==> src/rtl/xor4_parity_rx.sv <==
// Serial receiver for the 4-bit parity link: deserialises a,b,c,d,p frames,
// checks parity, strobes the recovered nibble and counts parity errors.
module xor4_parity_rx #(
  parameter bit ODD_PARITY = 1'b0,
  parameter int CNT_W      = 8
) (
  input  logic             i_clk,
  input  logic             i_rst,
  input  logic             i_bit,
  input  logic             i_valid,
  input  logic             i_sync,
  input  logic             i_clr_cnt,
  output logic [3:0]       o_data,
  output logic             o_valid,
  output logic             o_par_err,
  output logic [CNT_W-1:0] o_err_cnt,
  output logic             o_busy
);

  typedef enum logic [2:0] {S_A, S_B, S_C, S_D, S_P} state_t;

  state_t           state_q, state_d;
  logic             acc_q, acc_d;
  logic [3:0]       sh_q, sh_d;
  logic [3:0]       data_q;
  logic             valid_q, perr_q;
  logic [CNT_W-1:0] cnt_q;
  logic             frame_done, err;

  always_ff @(posedge i_clk or posedge i_rst) begin
    if (i_rst) begin
      state_q <= S_A;
      acc_q   <= 1'b0;
      sh_q    <= '0;
    end else begin
      state_q <= state_d;
      acc_q   <= acc_d;
      sh_q    <= sh_d;
    end
  end

  always_comb begin
    state_d    = state_q;
    acc_d      = acc_q;
    sh_d       = sh_q;
    frame_done = 1'b0;
    err        = 1'b0;
    if (i_sync) begin
      // Resync drops the partial frame; a coincident bit starts the new one.
      state_d = S_A;
      acc_d   = 1'b0;
      if (i_valid) begin
        state_d = S_B;
        acc_d   = i_bit;
        sh_d    = {sh_q[2:0], i_bit};
      end
    end else if (i_valid) begin
      case (state_q)
        S_A: begin
          state_d = S_B;
          acc_d   = i_bit;
          sh_d    = {sh_q[2:0], i_bit};
        end
        S_B: begin
          state_d = S_C;
          acc_d   = acc_q ^ i_bit;
          sh_d    = {sh_q[2:0], i_bit};
        end
        S_C: begin
          state_d = S_D;
          acc_d   = acc_q ^ i_bit;
          sh_d    = {sh_q[2:0], i_bit};
        end
        S_D: begin
          state_d = S_P;
          acc_d   = acc_q ^ i_bit;
          sh_d    = {sh_q[2:0], i_bit};
        end
        S_P: begin
          state_d    = S_A;
          frame_done = 1'b1;
          err        = acc_q ^ i_bit ^ ODD_PARITY;
        end
        default: state_d = S_A;
      endcase
    end
  end

  always_ff @(posedge i_clk or posedge i_rst) begin
    if (i_rst) begin
      data_q  <= '0;
      valid_q <= 1'b0;
      perr_q  <= 1'b0;
    end else begin
      valid_q <= frame_done;
      perr_q  <= frame_done & err;
      if (frame_done) data_q <= sh_q;
    end
  end

  // Counter advances at the end of the strobe cycle so a clear in that same
  // cycle overrides the increment.
  always_ff @(posedge i_clk or posedge i_rst) begin
    if (i_rst) begin
      cnt_q <= '0;
    end else if (i_clr_cnt) begin
      cnt_q <= '0;
    end else if (valid_q && perr_q && (cnt_q != {CNT_W{1'b1}})) begin
      cnt_q <= cnt_q + 1'b1;
    end
  end

  assign o_data    = data_q;
  assign o_valid   = valid_q;
  assign o_par_err = perr_q;
  assign o_err_cnt = cnt_q;
  assign o_busy    = (state_q != S_A);

endmodule
==> config.mk <==
export PLATFORM = asap7
export DESIGN_NAME = xor4_parity_rx
export DESIGN_NICKNAME = d
export VERILOG_FILES = /design/src/rtl/xor4_parity_rx.sv
export SDC_FILE = /design/constraint.sdc
export NUM_CORES = 1
export LEC_CHECK = 0
export BUFFER_PORTS_ARGS = -buffer_cell BUFx2_ASAP7_75t_R
export CORE_MARGIN = 1
export CORE_UTILIZATION = 40
export CORNER = BC
export CTS_CLUSTER_SIZE = 8
export DETAILED_ROUTE_END_ITERATION = 12
export GPL_ROUTABILITY_DRIVEN = 1
export SLEW_MARGIN = 20
export SYNTH_ARGS = -nofsm -noshare
export SYNTH_HDL_FRONTEND = slang
export SYNTH_SLANG_ARGS = --single-unit
==> constraint.sdc <==
# times in ps, capacitances in fF
create_clock -name i_clk -period 230 [get_ports i_clk]
set_input_delay 0 -clock i_clk [delete_from_list [all_inputs] [get_ports i_clk]]
set_output_delay 0 -clock i_clk [all_outputs]
set_load 2 [all_outputs]
==> reports/metrics.yaml, run 1 <==
synth:
  ys_seq_area_share_pct: 50.2
  async_flop_share_pct: 100
  yosysTopAreaCell: "DFFASRHQNx1"
  synth_ff_type: "DFFASRHQNx1"
  synth-simple-area-share_pct: 20.4
  syn_area_um2: 16.6
  synth_top_area_share_pct: 50.2
  synth_common_cells: "INVx1, DFFASRHQNx1, NAND2x1, OA21x2"
  synth_fa_ha_area_share_pct: 0
  ys_seq_elements: 22
  synthTopCellsByArea: "DFFASRHQNx1, OA21x2, INVx1, NAND2x1, NOR2x1"
  synth_compound_area_share_pct: 18.8
  synthCells: 120
  ys.warnings.count: 1
  synth-xor-area-share_pct: 0.966
  ys_types: 23
  avgSynthCellArea_um2: 0.138
  synth_comb_area_leader: "simple AND/OR/NAND/NOR gates"
  synth.most_common_cell: "INVx1"
detailed_routing:
  m2_length_um: 101
  drt_wl_total_um: 268
  ant_nets: 0
  viasPerCell: 5.33
  wl_m4_um: 26
  first_pass_iters: 2
  wire_per_inst_um: 1.24
  vias: 1157
  first_iter_violations: 9
  drc: 0
  route.m3.wl_um: 129
global_routing:
  grt_max_degree: 23
  first_global_vias: 1070
  grt-ovfl-total: 0
  grt_pass1_wl_um: 457
  busiest_layer: "M2"
  grtUsagem4_pct: 2.04
  m2_usage_pct: 11.0
  grtUsagem3_pct: 10.1
  grt.total_usage_pct: 5.13
sta:
  setup_viol: 0
  hold_viol_final: 0
  tns_ps: 0
  layout_min_cycle_time_ps: 191
  maxSlewViolCount: 0
  rsz0062_at_grt: "false"
  finalCritPeriodShare_pct: 83.2
  worstMarginPinSlew_ps: 131
  max_clock_freq_ghz: 5.23
  max_slew_margin_pct: 59.0
  fin_skew_ps: 2.95
critical_path:
  path_cells: "OR5x1 -> OR2x2 -> OR3x1 -> AOI21x1 -> BUFx2"
  cp-endpoint: "o_err_cnt[7]"
  critPathMaxFanout: 7
  r2r-end: "o_err_cnt[7]"
  r2r_slack_ps: 39
  r2r_start: "o_err_cnt[0]"
  critPathMaxStageDelay_ps: 64
  critPathCaptureType: "register"
  reg2regPathDepth: 5
  cp_num_buf_inv: 1
  cp-start-kind: "register"
  crit_type: "register to register"
  cp.arrival_ps: 216
  crit_start: "o_err_cnt[0]"
  cp.depth: 5
  cp_data_required_time_ps: 255
  critical_path.top_delay_family: "simple AND/OR/NAND/NOR gates"
  crit_path_top_delay_cell: "DFFASRHQNx1"
floorplanning:
  fp.coreArea_um2: 39.6
  start_util_pct: 42.0
  rows: 23
  die_x_um: 8.44
  die_h_um: 8.44
  pin_count: 21
  fp.dieArea_um2: 71.3
cells_and_area:
  antenna_cells: 0
  final_nets: 179
  regArea_um2: 8.34
  area_growth_pct: 26.4
  stdcell_area_um2: 21.0
  finish.utilization_pct: 53.1
  multi_input_area_um2: 6.66
  fillers: 223
  fin_cells: 217
  drive_above_1_share_pct: 33.3
run:
  drv_cap: 0
clock_tree:
  root_buffer: "BUFx2"
  insertion_delay_ps: 34
  cts_tree: "built"
  htreeDepth: 1
  cts.sinks: 22
  cts-buffers-inserted: 3
  cts_max_path_buffers: 2
  postCtsSetupBuffers: 0
  clk_pin_slew_ps: 26
placed_design:
  dp.final_hpwl_um: 206
  gp_congestion: 0.486
  placed_cell_area_um2: 19.9
  dp.cells: 202
  portBuffers: 20
min_path:
  hold_path.class: "input pin to register"
pwr:
  p_seq_share_pct: 50.5
  combPwrFrac_pct: 23.8
  p_int_uw: 153
  p_leak_uw: 0.00925
  p_total_uw: 230
  ir_drop_v: 0.00287
  clock_power_share_pct: 25.7
  powerDensity_nw_per_um2: 11000
  switching_share_pct: 33.5
  switchingPower_uw: 77.1
status:
  outcome: "complete, no violations"
==> power by group through the flow <==
stage | clock (uW) | sequential [uW] | combinational (uW)
4_1_cts | 60.5 | 116 | 55.0
3_3_place_gp | 0 | 119 | 50.1
6_report | 59.1 | 116 | 54.8
3_5_place_dp | 0 | 119 | 50.5
2_1_floorplan | 0 | 118 | 39.5
5_1_grt | 64.1 | 117 | 57.6
==> worst min path at each step <==
stage / startpoint / to / slack (ps) / depth (start not counted)
finish: i_bit / o_par_err / 5 / 4
detailed placement: i_clr_cnt / o_err_cnt[7] / 12 / 2
global route: i_bit / o_par_err / 4 / 4
floorplan: i_clr_cnt / o_err_cnt[3] / -6 / 1
global placement: i_clr_cnt / o_err_cnt[7] / 12 / 2
CTS: i_valid / state_q[0] / 4 / 4
==> sequential cells by signal, summed over array words and instances (netlist names) <==
register,cells
o_err_cnt,8
o_data,4
sh_q,4
state_q,3
acc_q,1
o_par_err,1
o_valid,1
==> placed cells by master, fill, tap and decap left out, types with 2 or more instances in the layout <==
cell type,netlist,routed
TIEHIx1,1,22
AND2x2,2,2
OA211x2,4,4
OA21x2,11,11
BUFx2,5,35
AND4x1,2,2
NAND2x1,11,11
OAI21x1,4,4
NOR2x1,6,6
DFFASRHQNx1,22,22
OR2x2,3,3
AND3x1,4,4
AOI21x1,4,4
OR3x1,6,6
AO21x1,4,4
INVx1,24,24
==> routing by layer <==
| metal | vias up | part of all wire (%) |
|---|---|---|
| M4 | 14 | 9.7 |
| M7 | - | 0 |
| M2 | 622 | 38 |
| M6 | 0 | 0 |
| M3 | 56 | 48 |
| M1 | 465 | - |
| M5 | 0 | 4.1 |
==> metrics by stage <==
| step | setup slack [ps] | hold slack, ps |
|---|---|---|
| floorplan | 61.9 | -5.97 |
| global placement | 51.0 | 12.4 |
| detailed placement | 49.2 | 12.1 |
| CTS | 39.4 | 4.16 |
| global route | 34.7 | 3.81 |
| finish | 38.6 | 4.64 |
==> worst min-delay path, cell delays in order <==
cell and delay [ps]:
BUFx2 10, BUFx2 13, XNOR2x2 17, AND2x2 13
==> final cells by class <==
cell class	instances	area share, %
clock buffers	3	1.04
inverters	24	5.00
multi-input cells	67	31.7
flip-flops and latches	22	39.7
well taps	46	6.39
tie cells	22	4.58
repair buffers	33	11.5
==> logic make-up (layout without fill, tap and decap cells) <==
group                     Yosys count  count (layout)
AOI/OAI and AO/OA                  29              29
xor gates and xnor gates            1               1
buffers and inverters              30              60
DFF                                22              22
other                               1              22
and+or+nand+nor                    37              37
==> timing repair <==
item,in CTS,in global routing
endpoints found under the hold margin,34,0
resized for setup,0,0
hold buffers,12,0
No activity file was read; power rests on OpenSTA's default activity.
==> run 2: changes to the inputs <==
--- a/config.mk
+++ b/config.mk
@@ -5,6 +5,7 @@
 export SDC_FILE = /design/constraint.sdc
 export NUM_CORES = 1
 export LEC_CHECK = 0
+export ABC_AREA = 1
 export BUFFER_PORTS_ARGS = -buffer_cell BUFx2_ASAP7_75t_R
 export CORE_MARGIN = 1
 export CORE_UTILIZATION = 40
==> constraint.sdc (replaced) <==
# times in ps, capacitances in fF
create_clock -name i_clk -period 165 [get_ports i_clk]
set_input_delay 0 -clock i_clk [delete_from_list [all_inputs] [get_ports i_clk]]
set_output_delay 0 -clock i_clk [all_outputs]
set_load 2 [all_outputs]
==> reports/metrics.yaml, run 2 <==
detailed_routing:
  ant_nets: 0  # unchanged
  first_pass_iters: 2  # unchanged
  vias: 1288  # +11%
  viasPerCell: 5.19  # -2.6%
  drc: 0  # unchanged
  drt_wl_total_um: 319  # +19%
  first_iter_violations: 28  # +19
  wire_per_inst_um: 1.29  # +4.2%
min_path:
  hold_path.class: "input pin to register"
synth:
  ys_seq_elements: 22  # unchanged
  synthCells: 133  # +11%
  synth.most_common_cell: "INVx1"
  yosysTopAreaCell: "DFFASRHQNx1"
  ys_seq_area_share_pct: 44.8  # -5.5 points
  synthTopCellsByArea: "DFFASRHQNx1, OAI21x1, INVx1, NAND2x1, NOR2x1"
  avgSynthCellArea_um2: 0.140  # +1.2%
  ys_types: 26  # +13%
  synth_common_cells: "INVx1, DFFASRHQNx1, OAI21x1"
  async_flop_share_pct: 100  # unchanged
  ys.warnings.count: 1  # unchanged
  synth_ff_type: "DFFASRHQNx1"
  synth_top_area_share_pct: 44.8  # -5.5 points
  syn_area_um2: 18.6  # +12%
clock_tree:
  root_buffer: "BUFx2"
  cts_tree: "built"
  cts.sinks: 22  # unchanged
  cts_max_path_buffers: 2  # unchanged
  cts-buffers-inserted: 3  # unchanged
  insertion_delay_ps: 36  # about the same
  clk_pin_slew_ps: 29  # +3 ps
  htreeDepth: 1  # unchanged
sta:
  maxSlewViolCount: 0  # unchanged
  hold_viol_final: 0  # unchanged
  worstMarginPinSlew_ps: 142  # +10.6 ps
  layout_min_cycle_time_ps: 160  # -31.0 ps
  finalCritPeriodShare_pct: 97.2  # +14 points
  tns_ps: 0  # unchanged
  max_clock_freq_ghz: 6.24  # +19%
  rsz0062_at_grt: "false"
  fin_skew_ps: 2.71  # -0.238 ps
  setup_viol: 0  # unchanged
  max_slew_margin_pct: 55.7  # -3.3 points
cells_and_area:
  area_growth_pct: 31.5
  final_nets: 207  # +16%
  final_cell_mix: "BUFx2, INVx1, DFFASRHQNx1, TIEHIx1, OAI21x1"
  largest_reg_flops: 8  # unchanged
  final_common_cell: "BUFx2"
  stdcell_area_um2: 24.5  # +17%
  antenna_cells: 0  # unchanged
  drive_above_1_share_pct: 33.5  # +0.17 points
placed_design:
  placed_cell_area_um2: 23.1  # +16%
  portBuffers: 20  # unchanged
  dp.final_hpwl_um: 248  # +20%
  gp_congestion: 0.509  # +4.8%
pwr:
  ir_drop_v: 0.00287  # about the same
  combPwrFrac_pct: 24.0  # +0.2 points
  p_seq_share_pct: 46.6  # -3.9 points
  p_leak_uw: 0.0126  # +36%
  switchingPower_uw: 117  # +51%
  p_int_uw: 203  # +33%
  switching_share_pct: 36.5  # +3.0 points
  powerDensity_nw_per_um2: 13100  # +19%
  clock_power_share_pct: 29.4  # +3.7 points
global_routing:
  grt-ovfl-total: 0  # unchanged
  grt_pass1_wl_um: 562  # +23%
  first_global_vias: 1277  # +19%
  grt_max_degree: 23  # unchanged
  grt.total_usage_pct: 5.53  # +0.41 points
status:
  outcome: "complete, no violations"
floorplanning:
  start_util_pct: 42.6  # +0.63 points
  fp.dieArea_um2: 77.9  # +9.3%
  die_h_um: 8.83  # +4.5%
  pin_count: 21  # unchanged
  fp.coreArea_um2: 43.7  # +11%
  rows: 24  # +4.3%
  die_x_um: 8.83  # +4.5%
critical_path:
  cp.arrival_ps: 183  # -33 ps
  cp_data_required_time_ps: 188  # -67 ps
  cp-start-kind: "register"
  critPathCaptureType: "register"
  crit_type: "register to register"
  critPathMaxFanout: 10  # +3
run:
  drv_cap: 0  # unchanged
## run 2: changes by cell type in the layout (fill, tap and decap cells not counted), sizes merged, moves of 3 or more
cell / delta
OA21: -7
INV: +7
NAND2: +4
OA211: -4
XOR2: +3
NOR2: +8
NAND3: +5
OR3: -6
BUF: +11
OAI21: +10
## run 2: final timing paths
path / start / endpoint / slack, ps / cells after the start
min in group asynchronous: i_rst / o_err_cnt[2] / 4 / 3
max in group asynchronous: i_rst / sh_q[0] / 134 / 3
setup / recovery: o_err_cnt[1] / o_err_cnt[6] / 5 / 7
hold / removal: i_valid / state_q[1] / 3 / 5
setup reg to reg: o_err_cnt[1] / o_err_cnt[6] / 5 / 7
hold reg to reg: sh_q[2] / sh_q[3] / 46 / 1
## run 2: metrics by stage
step	hold slack (ps)	cells	util [%]	setup slack, ps	total power [uW]
floorplan	-5.97	154	-	8.29	203
detailed placement	12.9	230	52.8	7.54	223
finish	3.31	248	56.0	4.66	320
global route	3.73	248	56.0	0.551	332
global placement	12.3	230	52.8	8.04	222
CTS	2.29	246	55.5	2.17	322
## run 2: cell type report
type | instances | area, um2
Sequential cell | 22 | 8.34
Tap cell | 48 | 1.40
Timing Repair Buffer | 44 | 3.44
Tie cell | 22 | 0.962
Fill cell | 264 | 19.2
Multi-Input combinational cell | 78 | 8.62
Clock inverter | 1 | 0.0729
Clock buffer | 3 | 0.219
Inverter | 30 | 1.46
## run 2: metal layers
layer  vias to the layer above  wire length (um)  GRT usage (%)
M5                           0                11           1.84
M6                           0                 0              0
M4                          15                16           1.65
M7                           -                 0              0
M2                         706               133           12.3
M1                         522                 -              -
M3                          45               157           11.1
## run 2: what timing repair did
item,CTS,global route
hold buffers,12,0
endpoints found under the hold margin,34,0
resized for setup,0,1
endpoints found under the setup margin,0,7
setup buffers,0,2
## run 2: critical path, cell delays in order, from the launching register on
cell and delay [ps]:
DFFASRHQNx1 54, NOR2x2 16, NAND2x2 16, OAI21x1 9, BUFx6f 19, INVx8 9
NAND2x2 9, OAI21x1 10
## run 2: cells by family (layout without fill, tap and decap cells)
| group | count (synthesis) | count (layout) | synth area share [%] |
|---|---|---|---|
| DFF | 22 | 22 | 44.8 |
| buffers and inverters | 32 | 78 | 9.08 |
| other | 1 | 22 | 0.235 |
| xor gates and xnor gates | 4 | 4 | 3.52 |
| AOI/OAI and AO/OA | 31 | 31 | 18.7 |
| and+or+nand+nor | 43 | 43 | 23.7 |
## run 2: power groups by stage
stage / Sequential, uW / Clock (uW) / Combinational [uW]
finish: 149 / 94.0 / 76.9
global route: 150 / 101 / 81.3
CTS: 149 / 96.4 / 76.9
detailed placement: 153 / 0 / 69.9
global placement: 153 / 0 / 69.1
floorplan: 153 / 0 / 50.2
==> run 3: changes to the inputs <==
--- a/config.mk
+++ b/config.mk
@@ -8,11 +8,12 @@
 export ABC_AREA = 1
 export BUFFER_PORTS_ARGS = -buffer_cell BUFx2_ASAP7_75t_R
 export CORE_MARGIN = 1
-export CORE_UTILIZATION = 40
+export CORE_UTILIZATION = 30
 export CORNER = BC
 export CTS_CLUSTER_SIZE = 8
 export DETAILED_ROUTE_END_ITERATION = 12
 export GPL_ROUTABILITY_DRIVEN = 1
+export SKIP_LAST_GASP = 1
 export SLEW_MARGIN = 20
 export SYNTH_ARGS = -nofsm -noshare
 export SYNTH_HDL_FRONTEND = slang
==> reports/metrics.yaml, run 3 (synthesis results as in run 2) <==
clock_tree:
  root_buffer: "BUFx2"
  insertion_delay_ps: 36  # about the same
  cts_tree: "built"
  cts_max_path_buffers: 2  # unchanged
  cts-buffers-inserted: 3  # unchanged
  cts_resized: 0  # unchanged
  clk_pin_slew_ps: 30  # about the same
  cts.sinks: 22  # unchanged
  htreeDepth: 1  # unchanged
detailed_routing:
  first_pass_iters: 2  # unchanged
  drt_wl_total_um: 322  # +0.94%
  drc: 0  # unchanged
  first_iter_violations: 14  # -50%
  wire_per_inst_um: 1.25  # -2.6%
  viasPerCell: 5.02  # -3.3%
  ant_nets: 0  # unchanged
  vias: 1291  # +0.23%
cells_and_area:
  drive_above_1_share_pct: 33.3  # -0.17 points
  final_nets: 208  # +0.48%
  largest_reg_flops: 8  # unchanged
  antenna_cells: 0  # unchanged
  final_common_cell: "BUFx2"
  finish.utilization_pct: 41.8  # -14 points
  area_growth_pct: 32.9
  fillers: 344  # +30%
  final_cell_mix: "BUFx2, INVx1, DFFASRHQNx1, TIEHIx1, OAI21x1"
global_routing:
  grtUsagem4_pct: 0.951  # -0.70 points
  grt.total_usage_pct: 4.30  # -1.2 points
  m2_usage_pct: 9.63  # -2.7 points
  grt_max_degree: 23  # unchanged
  grt-ovfl-total: 0  # unchanged
  first_global_vias: 1249  # -2.2%
  grt_pass1_wl_um: 557  # -0.89%
  busiest_layer: "M2"
  grtUsagem3_pct: 8.76  # -2.3 points
floorplanning:
  pin_count: 21  # unchanged
  rows: 28  # +17%
  start_util_pct: 31.5  # -11 points
  die_h_um: 9.88  # +12%
  fp.coreArea_um2: 59.2  # +35%
  fp.dieArea_um2: 97.6  # +25%
  die_x_um: 9.88  # +12%
pwr:
  powerDensity_nw_per_um2: 12900  # -1.3%
  p_leak_uw: 0.0127  # +1.0%
  p_total_uw: 319  # -0.21%
  ir_drop_v: 0.00393  # +37%
placed_design:
  portBuffers: 20  # unchanged
  gp_congestion: 0.537  # +5.6%
  dp.final_hpwl_um: 248  # +0.20%
critical_path:
  crit_type: "register to register"
  cp_data_required_time_ps: 190  # +2 ps
  critPathCaptureType: "register"
  critPathMaxFanout: 10  # unchanged
  cp.arrival_ps: 184  # about the same
  cp-start-kind: "register"
sta:
  hold_viol_final: 0  # unchanged
  layout_min_cycle_time_ps: 158  # -1.84 ps
  max_clock_freq_ghz: 6.31  # +1.2%
  rsz0062_at_grt: "false"
  finalCritPeriodShare_pct: 96.1  # -1.1 points
  maxSlewViolCount: 0  # unchanged
  max_slew_margin_pct: 55.8  # +0.075 points
  fin_skew_ps: 3.53  # +0.819 ps
  worstMarginPinSlew_ps: 141  # -0.241 ps
  tns_ps: 0  # unchanged
  setup_viol: 0  # unchanged
min_path:
  hold_path.class: "input pin to register"
run:
  drv_cap: 0  # unchanged
status:
  outcome: "complete, no violations"
## run 3: final cells by class
cell class | instances | area, um2 | share of cell area [%]
Tap cell | 56 | 1.63 | 6.59
Clock inverter | 1 | 0.0729 | 0.294
Clock buffer | 3 | 0.219 | 0.883
Timing Repair Buffer | 45 | 3.53 | 14.2
Tie cell | 22 | 0.962 | 3.88
Sequential cell | 22 | 8.34 | 33.7
Multi-Input combinational cell | 78 | 8.56 | 34.5
Inverter | 30 | 1.46 | 5.89
## run 3: metrics by stage
stage	instance area (um2)	hold WS (ps)	std cells	setup slack [ps]
2_1_floorplan	19.6	-5.97	154	8.29
3_3_place_gp	23.4	12.5	239	9.37
5_1_grt	24.8	5.18	257	0.172
4_1_cts	24.6	3.33	255	4.53
3_5_place_dp	23.4	13.0	239	7.77
6_report	24.8	4.31	257	6.51
## run 3: final timing paths
check,from,endpoint,slack [ps],cells past startpoint
max,o_err_cnt[1],o_err_cnt[0],7,6
min,i_sync,state_q[2],4,4
max reg2reg,o_err_cnt[1],o_err_cnt[0],7,6
min reg2reg,sh_q[2],sh_q[3],47,1
max in group asynchronous,i_rst,o_err_cnt[4],135,3
min in group asynchronous,i_rst,acc_q,5,3
## run 3: layer usage
metal  up-vias  wire (um)
M3          38        158
M7           -          0
M1         523          -
M4          16         12
M6           0          0
M2         714        135
M5           0         14
## run 3: where the power goes
group / internal, uW / switching [uW]
registers: 141 / 7.32
logic: 33.3 / 43.0
clock network: 28.4 / 65.8
total: 203 / 116
## run 3: worst max-delay path: stages (launching register included)
cell	delay [ps]
DFFASRHQNx1	54
NOR2x2	16
NAND2x2	16
OAI21x1	10
BUFx6f	20
XOR2x1	22
NOR2x2	8
## run 3: repair_timing
item                                    CTS  global route
setup buffers                             0             2
endpoints found under the setup margin    0             5
hold buffers                             12             0
endpoints found under the hold margin    35             0
